<file path="config.mk">
export PLATFORM = asap7
export DESIGN_NAME = logo_rom_arbiter_flat
export DESIGN_NICKNAME = d
export VERILOG_FILES = /design/src/rtl/logo_rom_arb_pkg.sv /design/src/rtl/logo_rom_arbiter_if.sv /design/src/rtl/rom_tag_pipe.sv /design/src/rtl/logo_rom_arbiter.sv /design/src/flat_wrapper.sv
export SDC_FILE = /design/constraint.sdc
export NUM_CORES = 1
export LEC_CHECK = 0
export ABC_AREA = 0
export BUFFER_PORTS_ARGS = -buffer_cell BUFx2_ASAP7_75t_R
export CORE_MARGIN = 0.5
export CORE_UTILIZATION = 53
export CORNER = TC
export DETAILED_ROUTE_END_ITERATION = 12
export PLACE_DENSITY_LB_ADDON = 0.25
export SLEW_MARGIN = 20
export SYNTH_ARGS = -nofsm -noshare
export SYNTH_HDL_FRONTEND = slang
export SYNTH_SLANG_ARGS = --single-unit
</file>
<file path="constraint.sdc">
# times in ps, capacitances in fF
create_clock -name clk -period 470 [get_ports clk]
set_clock_uncertainty 15 [all_clocks]
set_input_delay 141 -clock clk [delete_from_list [all_inputs] [get_ports clk]]
set_output_delay 141 -clock clk [all_outputs]
set_load 1 [all_outputs]
</file>
<file path="src/rtl/logo_rom_arb_pkg.sv">
// Shared types and constants for the logo ROM arbiter.
package logo_rom_arb_pkg;

    typedef enum logic [1:0] {
        IDLE  = 2'd0,
        RUN   = 2'd1,
        DRAIN = 2'd2
    } state_t;

    typedef logic [1:0] tag_t;

    localparam tag_t TAG_NONE = 2'd0;
    localparam tag_t TAG_PIX  = 2'd1;
    localparam tag_t TAG_BG   = 2'd2;

    localparam int ROM_LAT_DEF = 2;

endpackage

</file>
<file path="src/rtl/logo_rom_arbiter_if.sv">
// Request/response bundle of logo_rom_arbiter.
// Stats outputs exist only with LOGO_ROM_ARB_STATS_EN defined.
interface logo_rom_arbiter_if #(
    parameter int ADDR_W = 15,
    parameter int DATA_W = 16,
    parameter int LEN_W  = 8
);
    logic              pix_req_i;
    logic [ADDR_W-1:0] pix_addr_i;
    logic [DATA_W-1:0] pix_data_o;
    logic              pix_valid_o;
    logic              bg_start_i;
    logic [ADDR_W-1:0] bg_base_i;
    logic [LEN_W-1:0]  bg_len_i;
    logic              bg_abort_i;
    logic              bg_busy_o;
    logic [DATA_W-1:0] bg_data_o;
    logic              bg_valid_o;
    logic              bg_done_o;
    logic [ADDR_W-1:0] rom_addr_o;
    logic [DATA_W-1:0] rom_q_i;
`ifdef LOGO_ROM_ARB_STATS_EN
    logic [15:0]       stall_cnt_o;
    logic [7:0]        burst_cnt_o;
`endif

    modport slave (
        input  pix_req_i, pix_addr_i,
        input  bg_start_i, bg_base_i, bg_len_i, bg_abort_i,
        input  rom_q_i,
        output pix_data_o, pix_valid_o,
        output bg_busy_o, bg_data_o, bg_valid_o, bg_done_o,
        output rom_addr_o
`ifdef LOGO_ROM_ARB_STATS_EN
        , output stall_cnt_o, burst_cnt_o
`endif
    );

    modport master (
        output pix_req_i, pix_addr_i,
        output bg_start_i, bg_base_i, bg_len_i, bg_abort_i,
        output rom_q_i,
        input  pix_data_o, pix_valid_o,
        input  bg_busy_o, bg_data_o, bg_valid_o, bg_done_o,
        input  rom_addr_o
`ifdef LOGO_ROM_ARB_STATS_EN
        , input stall_cnt_o, burst_cnt_o
`endif
    );

endinterface

</file>
<file path="src/rtl/rom_tag_pipe.sv">
// Owner-tag shift register that tracks each ROM read until its data returns.
module rom_tag_pipe
    import logo_rom_arb_pkg::*;
#(
    parameter int ROM_LAT = ROM_LAT_DEF
) (
    input  logic clk,
    input  logic arst_n,
    input  tag_t tag_i,
    output tag_t tag_o,
    output logic bg_any_o
);
    tag_t tags_q [ROM_LAT];

    always_ff @(posedge clk or negedge arst_n) begin
        if (!arst_n) begin
            for (int i = 0; i < ROM_LAT; i++) tags_q[i] <= TAG_NONE;
        end else begin
            tags_q[0] <= tag_i;
            for (int i = 1; i < ROM_LAT; i++) tags_q[i] <= tags_q[i-1];
        end
    end

    assign tag_o = tags_q[ROM_LAT-1];

    always_comb begin
        bg_any_o = 1'b0;
        for (int i = 0; i < ROM_LAT; i++)
            if (tags_q[i] == TAG_BG) bg_any_o = 1'b1;
    end

endmodule

</file>
<file path="src/rtl/logo_rom_arbiter.sv">
// Logo ROM arbiter: pixel fetch has absolute priority, bursts fill idle slots.
// Optional stall/burst counters with LOGO_ROM_ARB_STATS_EN.
module logo_rom_arbiter
    import logo_rom_arb_pkg::*;
#(
    parameter int ADDR_W  = 15,
    parameter int DATA_W  = 16,
    parameter int ROM_LAT = ROM_LAT_DEF,
    parameter int LEN_W   = 8
) (
    input  logic              clk,
    input  logic              arst_n,
    logo_rom_arbiter_if.slave bus
);
    state_t            state_q;
    logic [ADDR_W-1:0] cur_addr_q;
    logic [LEN_W-1:0]  remain_q;
    logic              done_q;
    logic              pix_valid_q;
    logic              bg_valid_q;
    logic [DATA_W-1:0] pix_data_q;
    logic [DATA_W-1:0] bg_data_q;
    logic              issue;
    logic              bg_inflight;
    tag_t              tag_in;
    tag_t              tag_out;

    always_comb begin
        issue  = (state_q == RUN) && !bus.pix_req_i;
        tag_in = TAG_NONE;
        if (bus.pix_req_i) tag_in = TAG_PIX;
        else if (issue)    tag_in = TAG_BG;
    end

    assign bus.rom_addr_o = issue ? cur_addr_q : bus.pix_addr_i;

    rom_tag_pipe #(.ROM_LAT(ROM_LAT)) u_tags (
        .clk      (clk),
        .arst_n   (arst_n),
        .tag_i    (tag_in),
        .tag_o    (tag_out),
        .bg_any_o (bg_inflight)
    );

    always_ff @(posedge clk or negedge arst_n) begin
        if (!arst_n) begin
            state_q    <= IDLE;
            cur_addr_q <= '0;
            remain_q   <= '0;
            done_q     <= 1'b0;
        end else begin
            done_q <= 1'b0;
            unique case (state_q)
                IDLE: if (bus.bg_start_i) begin
                    cur_addr_q <= bus.bg_base_i;
                    remain_q   <= bus.bg_len_i;
                    state_q    <= RUN;
                end
                RUN: if (issue) begin
                    cur_addr_q <= cur_addr_q + ADDR_W'(1);
                    remain_q   <= remain_q - LEN_W'(1);
                    if (remain_q == '0 || bus.bg_abort_i) state_q <= DRAIN;
                end else if (bus.bg_abort_i) begin
                    state_q <= DRAIN;
                end
                DRAIN: if (!bg_inflight) begin
                    done_q  <= 1'b1;
                    state_q <= IDLE;
                end
                default: state_q <= IDLE;
            endcase
        end
    end

    // Data is captured off rom_q_i, so valid lands ROM_LAT+1 after issue.
    always_ff @(posedge clk or negedge arst_n) begin
        if (!arst_n) begin
            pix_valid_q <= 1'b0;
            pix_data_q  <= '0;
            bg_valid_q  <= 1'b0;
            bg_data_q   <= '0;
        end else begin
            pix_valid_q <= (tag_out == TAG_PIX);
            pix_data_q  <= (tag_out == TAG_PIX) ? bus.rom_q_i : '0;
            bg_valid_q  <= (tag_out == TAG_BG);
            bg_data_q   <= (tag_out == TAG_BG) ? bus.rom_q_i : '0;
        end
    end

    assign bus.pix_valid_o = pix_valid_q;
    assign bus.pix_data_o  = pix_data_q;
    assign bus.bg_valid_o  = bg_valid_q;
    assign bus.bg_data_o   = bg_data_q;
    assign bus.bg_done_o   = done_q;
    assign bus.bg_busy_o   = (state_q != IDLE);

`ifdef LOGO_ROM_ARB_STATS_EN
    logic [15:0] stall_cnt_q;
    logic [7:0]  burst_cnt_q;

    always_ff @(posedge clk or negedge arst_n) begin
        if (!arst_n) begin
            stall_cnt_q <= '0;
            burst_cnt_q <= '0;
        end else begin
            if (state_q == IDLE && bus.bg_start_i)
                stall_cnt_q <= '0;
            else if (state_q == RUN && bus.pix_req_i && stall_cnt_q != 16'hFFFF)
                stall_cnt_q <= stall_cnt_q + 16'd1;
            if (state_q == DRAIN && !bg_inflight)
                burst_cnt_q <= burst_cnt_q + 8'd1;
        end
    end

    assign bus.stall_cnt_o = stall_cnt_q;
    assign bus.burst_cnt_o = burst_cnt_q;
`endif

endmodule

</file>
<file path="src/flat_wrapper.sv">
// flat-port wrapper written by rule: the top's interface ports become plain ports
module logo_rom_arbiter_flat import logo_rom_arb_pkg::*;
#(
    parameter int ADDR_W  = 15,
    parameter int DATA_W  = 16,
    parameter int ROM_LAT = ROM_LAT_DEF,
    parameter int LEN_W   = 8
)
  (clk, arst_n, bus_pix_req_i, bus_pix_addr_i, bus_bg_start_i, bus_bg_base_i, bus_bg_len_i, bus_bg_abort_i, bus_rom_q_i, bus_pix_data_o, bus_pix_valid_o, bus_bg_busy_o, bus_bg_data_o, bus_bg_valid_o, bus_bg_done_o, bus_rom_addr_o);
  logo_rom_arbiter_if #(.ADDR_W(ADDR_W), .DATA_W(DATA_W), .LEN_W(LEN_W)) bus_i ();
  input  logic clk;
  input  logic arst_n;
  input wire logic [$bits(bus_i.pix_req_i)-1:0] bus_pix_req_i;
  input wire logic [$bits(bus_i.pix_addr_i)-1:0] bus_pix_addr_i;
  input wire logic [$bits(bus_i.bg_start_i)-1:0] bus_bg_start_i;
  input wire logic [$bits(bus_i.bg_base_i)-1:0] bus_bg_base_i;
  input wire logic [$bits(bus_i.bg_len_i)-1:0] bus_bg_len_i;
  input wire logic [$bits(bus_i.bg_abort_i)-1:0] bus_bg_abort_i;
  input wire logic [$bits(bus_i.rom_q_i)-1:0] bus_rom_q_i;
  output wire logic [$bits(bus_i.pix_data_o)-1:0] bus_pix_data_o;
  output wire logic [$bits(bus_i.pix_valid_o)-1:0] bus_pix_valid_o;
  output wire logic [$bits(bus_i.bg_busy_o)-1:0] bus_bg_busy_o;
  output wire logic [$bits(bus_i.bg_data_o)-1:0] bus_bg_data_o;
  output wire logic [$bits(bus_i.bg_valid_o)-1:0] bus_bg_valid_o;
  output wire logic [$bits(bus_i.bg_done_o)-1:0] bus_bg_done_o;
  output wire logic [$bits(bus_i.rom_addr_o)-1:0] bus_rom_addr_o;
  assign bus_i.pix_req_i = bus_pix_req_i;
  assign bus_i.pix_addr_i = bus_pix_addr_i;
  assign bus_i.bg_start_i = bus_bg_start_i;
  assign bus_i.bg_base_i = bus_bg_base_i;
  assign bus_i.bg_len_i = bus_bg_len_i;
  assign bus_i.bg_abort_i = bus_bg_abort_i;
  assign bus_i.rom_q_i = bus_rom_q_i;
  assign bus_pix_data_o = bus_i.pix_data_o;
  assign bus_pix_valid_o = bus_i.pix_valid_o;
  assign bus_bg_busy_o = bus_i.bg_busy_o;
  assign bus_bg_data_o = bus_i.bg_data_o;
  assign bus_bg_valid_o = bus_i.bg_valid_o;
  assign bus_bg_done_o = bus_i.bg_done_o;
  assign bus_rom_addr_o = bus_i.rom_addr_o;
  logo_rom_arbiter #(.ADDR_W(ADDR_W), .DATA_W(DATA_W), .ROM_LAT(ROM_LAT), .LEN_W(LEN_W)) u_core (.clk(clk), .arst_n(arst_n), .bus(bus_i));
endmodule
</file>
==> results of run 1 <==
## sequential cells by signal, summed over array words and instances, names as in the netlist
signal and cells:
u_core.bus.bg_data_o 16, u_core.remain_q 8, u_core.bus.bg_valid_o 1, u_core.state_q 2, u_core.u_tags.tag_o 2, u_core.bus.bg_done_o 1, u_core.bus.pix_valid_o 1, u_core.u_tags.tags_q 2
u_core.cur_addr_q 15, u_core.bus.pix_data_o 16
## cell families (layout without fill, tap and decap cells)
family / count (synthesis) / count (layout) / share of synthesized area [%]
AO/OA/AOI/OAI: 81 / 81 / 18.47
AND/OR/NAND/NOR: 112 / 112 / 21.64
other: 1 / 64 / 0.09130
flip-flops: 64 / 64 / 50.64
buffers and inverters: 84 / 194 / 9.160
## metal layers
layer / up-vias / track usage [%] / wire length, um
M4: 62 / 3.751 / 115
M1: 1427 / - / -
M3: 287 / 23.40 / 494
M6: 0 / 0 / 0
M7: - / 0 / 0
M2: 1990 / 22.96 / 309
M5: 0 / 3.396 / 35
## cells in the final DEF, fill, tap and decap left out, types with 2 or more instances in the layout
cell         count
INVx4            3
OAI21x1          7
INVx1           61
AO22x1          11
OR5x1            2
OR2x2            3
TIEHIx1         64
OR4x1            6
BUFx10           2
OAI22x1          3
NOR3x1           2
OA211x2          8
AOI211x1         4
AND4x1          11
NOR2x1           8
AND2x2          16
DFFASRHQNx1     64
NAND2x1          8
AND3x1          41
AO21x1          33
AO32x1           2
BUFx3            4
BUFx2          118
AOI21x1          5
BUFx6f           3
OR3x1           13
OA21x2           8
## power by group
| part | switching [mW] | internal [mW] |
|---|---|---|
| Clock | 0.0626 | 0.0423 |
| Combinational | 0.165 | 0.150 |
| Sequential | 0.0461 | 0.192 |
## final timing paths
kind                                    startpoint  slack, ps                  endpoint
setup / recovery                     bus_pix_req_i         21         bus_rom_addr_o[5]
hold / removal             u_core.u_tags.tags_q[3]         28    u_core.u_tags.tag_o[1]
setup reg to reg                 u_core.state_q[0]        117        u_core.remain_q[7]
hold reg to reg            u_core.u_tags.tags_q[3]         28    u_core.u_tags.tag_o[1]
max in group asynchronous                   arst_n        256  u_core.bus.bg_data_o[15]
min in group asynchronous                   arst_n         84  u_core.bus.pix_data_o[7]
## worst register-to-register path, stage by stage, from the launching register on
cell and delay (ps):
DFFASRHQNx1 65, BUFx3 36, INVx1 53, NAND2x1 95, AO22x1 49, AO22x1 24
## cell type report
class | instances | area (sq um)
tie | 64 | 2.799
timing repair buffer | 116 | 8.733
fill | 503 | 28.01
tap | 70 | 2.041
multi-input combinational | 193 | 19.22
clock inverter | 5 | 0.4520
sequential | 64 | 24.26
clock buffer | 11 | 1.064
inverter | 62 | 2.726
## through the flow
stage	cell area [sq um]	power, mW	utilization, %	worst slack (ps)
6_report	61.29	0.6573	68.64	20.66
5_1_grt	61.29	0.6805	68.64	15.47
4_1_cts	61.28	0.6561	68.62	2.435
3_5_place_dp	59.76	0.5545	66.92	2.802
3_3_place_gp	59.76	0.5504	66.92	3.392
2_1_floorplan	50.67	0.4905	-	37.01
==> reports/results.tsv, run 1 <==
metric	value	unit
status	completed	
ys async rst share	100.0	%
Post-Syn Instances	342	
WP depth	6	
Final ANT Viol Nets	0	
Final Max Tran Viols	0	
min-delay worst type	flop to flop	
number of remaining DRC errors	0	
final net count	569	
hold_buf cts	0	
synthesis-to-finish area growth	27.94	%
WP data arrival	293	ps
share of layout cells above drive strength 1	32.82	%
core box area	89.30	sq um
Initial Util	53.65	%
YS warnings	1	
wire per inst	1.631	um
Tightest Pin Transition	151.4	ps
depth of the worst hold-timing path	1	
Die ar.	110.4	sq um
CP max-delay cell	OR3x1	
clock latency on the worst-skew pair	64	ps
number of buffers and inverters on the critical path	3	
Post-Route WL	954	um
CTS Sinks	64	
DR iter-0 viols	89	
CTS clk-pin slew, worst paths	33	ps
hpwl dp	690.9	um
fin cells	585	
unrepaired setup endpoints after global routing	false	
CP dominant cell by count	BUFx2	
sequential area share after synthesis	50.64	%
total gr overflow	0	
setup bufs post-CTS	0	
Min Clock Period, post-route	449.3	ps
area leader, netlist	DFFASRHQNx1	
Static Leakage	39.22	nW
syn_area_per_cell	0.1401	sq um
Antenna Cells	0	
Peak Freq	2225	MHz
DR vias	3766	
# rows	35	
dpl cells	569	
Pwr Density	10720	nW/um^2
DR vias/cell	6.438	
Yosys reg bits	64	
hold slack	27.94	ps
largest cells by area after synthesis	DFFASRHQNx1 (51%), AND3x1 (7.5%), AO21x1 (6.0%)	
CTS Buf Count	9	
max_slew headroom	52.69	%
Worst VDD drop	3654	uV
vias in the first global route	3643	
Cell Area, Synth	47.91	sq um
top-count cell post-synth	DFFASRHQNx1	
Die Width	10.51	um
Critical Path RT	314	ps
final hold vios	0	
Top FF cell, synth	DFFASRHQNx1	
synth unique cells	26	
DR pass1 iterations	4	
setup TNS	0	ps
Clock Tree Buf Depth	2	
synth cell count leaders	DFFASRHQNx1 (64), INVx1 (62), AND3x1 (41)	
crit-path max FO	11	
Synth top area share	50.64	%
TritonCTS clock tree	done	
final setup fails	0	
reg2reg path depth	5	
CTS root buffer	BUFx2	
final critical-path share of the clock period	95.60	%
Critical Path End Type	primary output	
critical path's largest stage delay	38	ps
largest net degree at the start of global routing	36	
Port Buffers	109	
num ports	110	
critical path's top delay family	buffers and inverters	
Die H	10.51	um
GPL Wtd Cong	0.5192	
crit path launch type	primary input	
CTS HTree Levels	3	
Cell Chain, Critical Path	BUFx2 -> OR3x1 -> INVx2 -> AND2x2 -> AO21x1 -> BUFx2	
first-pass GRT wire length	1566	um
WS Path Type	primary input to primary output	
Max Cap Viol	0	
Total GRT Usage	10.95	%
post-CTS sizing	0	
No activity file was read; power rests on OpenSTA's default activity.
==> run 2: changes to the inputs <==
--- a/config.mk
+++ b/config.mk
@@ -7,8 +7,8 @@
 export LEC_CHECK = 0
 export ABC_AREA = 0
 export BUFFER_PORTS_ARGS = -buffer_cell BUFx2_ASAP7_75t_R
-export CORE_MARGIN = 0.5
-export CORE_UTILIZATION = 53
+export CORE_MARGIN = 1
+export CORE_UTILIZATION = 50
 export CORNER = TC
 export DETAILED_ROUTE_END_ITERATION = 12
 export PLACE_DENSITY_LB_ADDON = 0.25
==> reports/results.tsv, run 2 (synthesized netlist as in run 1, its figures left out) <==
metric	value	unit
# rows	35	
Die H	11.79	um
share of layout cells above drive strength 1	32.95	%
core box area	91.85	sq um
crit path launch type	primary input	
commonest non-fill, non-tap cell in the layout	BUFx2	
CTS root buffer	BUFx2	
crit-path max FO	11	
most frequent cells in the layout	BUFx2 (118), DFFASRHQNx1 (64), TIEHIx1 (64)	
Critical Path RT	314	ps
GPL Wtd Cong	0.5107	
status	completed	
Die ar.	139.0	sq um
sw power	279.5	uW
DR iter-0 viols	73	
setup TNS	0	ps
largest net degree at the start of global routing	34	
depth of the worst hold-timing path	1	
num ports	110	
Peak Freq	2212	MHz
WS Path Type	primary input to primary output	
DR vias/cell	6.333	
Min Clock Period, post-route	452.2	ps
max_slew headroom	52.13	%
final net count	570	
Final Max Tran Viols	0	
min-delay worst type	flop to flop	
hpwl dp	765.7	um
final setup fails	0	
vias in the first global route	3631	
Max Cap Viol	0	
power share of the clock group	14.9	%
Comb pwr share	48.4	%
Int Pwr	369.7	uW
CTS clk-pin slew, worst paths	37	ps
Worst VDD drop	3162	uV
clock latency on the worst-skew pair	65	ps
Die Width	11.79	um
Clock Tree Buf Depth	2	
Net Sw Frac	43.05	%
Initial Util	52.16	%
Static Leakage	38.99	nW
number of remaining DRC errors	0	
Antenna Cells	0	
final critical-path share of the clock period	96.20	%
reg2reg path depth	5	
CTS Sinks	64	
first-pass GRT wire length	1626	um
CTS Buf Count	9	
Critical Path End Type	primary output	
Final ANT Viol Nets	0	
DR vias	3711	
final hold vios	0	
setup bufs post-CTS	0	
wire per inst	1.735	um
WP data arrival	296	ps
synthesis-to-finish area growth	28.18	%
Port Buffers	109	
Total GRT Usage	9.122	%
Tightest Pin Transition	153.2	ps
unrepaired setup endpoints after global routing	false	
Post-Route WL	1017	um
TritonCTS clock tree	done	
final instance area	61.41	sq um
sequential power share	36.7	%
Pwr Density	10570	nW/um^2
Area after DPL	59.85	sq um
CTS HTree Levels	3	
total gr overflow	0	
DR pass1 iterations	4	
==> run 2: path summary, 6_finish.rpt <==
| check | from | end | slack (ps) |
|---|---|---|---|
| hold / removal | u_core.u_tags.tags_q[2] | u_core.u_tags.tag_o[0] | 30 |
| hold reg to reg | u_core.u_tags.tags_q[2] | u_core.u_tags.tag_o[0] | 30 |
| min in group asynchronous | arst_n | u_core.cur_addr_q[0] | 72 |
| setup / recovery | bus_pix_req_i | bus_rom_addr_o[14] | 18 |
| setup reg to reg | u_core.state_q[0] | u_core.cur_addr_q[3] | 111 |
| max in group asynchronous | arst_n | u_core.bus.bg_data_o[10] | 268 |
==> run 2: metal layers <==
metal  track usage (%)  wire, um  share of wire [%]
M5               3.700        54                5.3
M3               19.40       515                 51
M7                   0         0                  0
M6                   0         0                  0
M2               17.91       291                 29
M4               3.750       155                 15
==> run 2: repair_timing <==
| action | in CTS | in global routing |
|---|---|---|
| setup endpoints to repair | 9 | 0 |
| resized for setup | 1 | 0 |
| hold buffers | 0 | 0 |
==> run 2: through the flow <==
stage / power, mW / utilization (%) / cells / worst slack (ps) / hold WS (ps)
6_report: 0.6492 / 66.86 / 586 / 17.84 / 29.98
5_1_grt: 0.6729 / 66.86 / 586 / 12.16 / 31.74
4_1_cts: 0.6478 / 66.86 / 586 / 17.75 / 30.73
3_5_place_dp: 0.5555 / 65.16 / 570 / -1.844 / 36.49
3_3_place_gp: 0.5509 / 65.16 / 570 / -0.6235 / 34.87
2_1_floorplan: 0.4905 / - / 405 / 37.01 / 33.10
==> run 2: final cells by class <==
class / instances / area (sq um)
fill: 496 / 30.44
multi-input combinational: 193 / 19.22
timing repair buffer: 117 / 8.821
sequential: 64 / 24.26
tap: 70 / 2.041
tie: 64 / 2.799
clock inverter: 7 / 0.8894
inverter: 62 / 2.726
clock buffer: 9 / 0.6561
==> run 2: power groups by stage <==
stage	Sequential (mW)	Clock (mW)	Combinational (mW)
floorplan	0.233	0	0.258
global placement	0.242	0	0.309
detailed placement	0.242	0	0.313
CTS	0.238	0.0963	0.314
global route	0.242	0.102	0.329
finish	0.238	0.0966	0.314
==> run 2: worst max-delay path, cell delays in order <==
cell and delay, ps:
BUFx2 17, OR3x1 42, INVx2 32, AND2x2 28, AO21x1 15, BUFx2 20
==> run 3: changes to the inputs <==
--- a/config.mk
+++ b/config.mk
@@ -11,6 +11,7 @@
 export CORE_UTILIZATION = 50
 export CORNER = TC
 export DETAILED_ROUTE_END_ITERATION = 12
+export MAX_ROUTING_LAYER = M5
 export PLACE_DENSITY_LB_ADDON = 0.25
 export SLEW_MARGIN = 20
 export SYNTH_ARGS = -nofsm -noshare
==> reports/results.tsv, run 3 (synthesized netlist as in run 1, its figures left out) <==
metric	value	unit
Die ar.	139.0	sq um
crit path launch type	primary input	
final net count	570	
core box area	91.85	sq um
final setup margin	18.52	ps
# rows	35	
Initial Util	52.16	%
Static Leakage	38.99	nW
Pwr Density	10560	nW/um^2
crit-path max FO	11	
DR vias/cell	6.302	
largest net degree at the start of global routing	34	
critical path's top delay family	simple AND/OR/NAND/NOR gates	
Multi-input gate area	19.22	sq um
Post-Route WL	1010	um
status	completed	
final hold vios	0	
WP data arrival	295	ps
setup TNS	0	ps
TritonCTS clock tree	done	
GPL Wtd Cong	0.5615	
Total GRT Usage	11.97	%
first-pass GRT wire length	1644	um
hpwl dp	760.3	um
Critical Path End Type	primary output	
Final Max Tran Viols	0	
DR vias	3693	
vias in the first global route	3590	
CTS clk-pin slew, worst paths	36	ps
unrepaired setup endpoints after global routing	false	
Max Cap Viol	0	
Clock Tree Buf Depth	2	
num ports	110	
Worst VDD drop	3605	uV
CTS Sinks	64	
CTS Buf Count	9	
Final ANT Viol Nets	0	
total gr overflow	0	
Tightest Pin Transition	155.6	ps
CP max-delay cell	OR3x1	
Cell Chain, Critical Path	BUFx2 -> OR3x1 -> INVx2 -> AND2x2 -> AO21x1 -> BUFx2	
DR iter-0 viols	89	
max_slew headroom	51.38	%
synthesis-to-finish area growth	28.18	%
final setup fails	0	
Die H	11.79	um
min-delay worst type	flop to flop	
CP dominant cell by count	BUFx2	
number of buffers and inverters on the critical path	3	
Place WS	-2.159	ps
CTS root buffer	BUFx2	
clock latency on the worst-skew pair	65	ps
hold slack	30.88	ps
Die Width	11.79	um
critical path's largest stage delay	41	ps
DR pass1 iterations	4	
most frequent cells in the layout	BUFx2 (118), DFFASRHQNx1 (64), TIEHIx1 (64)	
WS Path Type	primary input to primary output	
number of remaining DRC errors	0	
Peak Freq	2215	MHz
share of layout cells above drive strength 1	32.95	%
filler cell count	495	
final critical-path share of the clock period	96.06	%
Critical Path RT	314	ps
CTS HTree Levels	3	
commonest non-fill, non-tap cell in the layout	BUFx2	
wire per inst	1.724	um
FF+latch area	24.26	sq um
Antenna Cells	0	
Port Buffers	109	
Min Clock Period, post-route	451.5	ps
==> run 3: report_power, final <==
group | internal (mW) | leakage, nW | total, mW | switching [mW]
Sequential | 0.192 | 10.4 | 0.238 | 0.0462
Combinational | 0.150 | 27.2 | 0.314 | 0.164
Clock | 0.0279 | 1.43 | 0.0964 | 0.0685
==> run 3: area by class of cell <==
cell class	instances	area share, %
clock inverters	7	1.448
inverters	62	4.440
well taps	70	3.324
flip-flops and latches	64	39.51
multi-input cells	193	31.29
clock buffers	9	1.068
tie cells	64	4.558
repair buffers	117	14.36
==> run 3: worst paths after layout <==
check                      cells after the start                     from                        to  slack [ps]
setup / recovery                               6            bus_pix_req_i        bus_rom_addr_o[14]          19
hold / removal                                 1  u_core.u_tags.tags_q[2]    u_core.u_tags.tag_o[0]          31
setup reg to reg                               5        u_core.state_q[0]      u_core.cur_addr_q[3]         112
hold reg to reg                                1  u_core.u_tags.tags_q[2]    u_core.u_tags.tag_o[0]          31
max in group asynchronous                      2                   arst_n  u_core.bus.pix_data_o[0]         263
min in group asynchronous                      1                   arst_n      u_core.cur_addr_q[0]          73
==> run 3: through the flow <==
stage / power, mW / instances / area, sq um / util (%)
global route: 0.6736 / 586 / 61.41 / 66.86
detailed placement: 0.5553 / 570 / 59.85 / 65.16
floorplan: 0.4905 / 405 / 50.67 / -
global placement: 0.5509 / 570 / 59.85 / 65.16
CTS: 0.6474 / 586 / 61.41 / 66.86
finish: 0.6482 / 586 / 61.41 / 66.86
==> run 3: timing repair <==
action                                  4_1_cts  5_1_grt
hold buffers                                  0        0
endpoints found under the setup margin        9        0
resized for setup                             1        0
endpoints found under the hold margin         0        0
setup buffers                                 0        0
==> run 3: routing by layer <==
| layer | wire, um | global-route usage [%] | vias up |
|---|---|---|---|
| M7 | 0 | - | - |
| M6 | 0 | - | 0 |
| M5 | 53 | 3.700 | 0 |
| M4 | 128 | 3.140 | 57 |
| M3 | 494 | 18.75 | 278 |
| M2 | 333 | 19.54 | 1929 |
| M1 | - | - | 1429 |
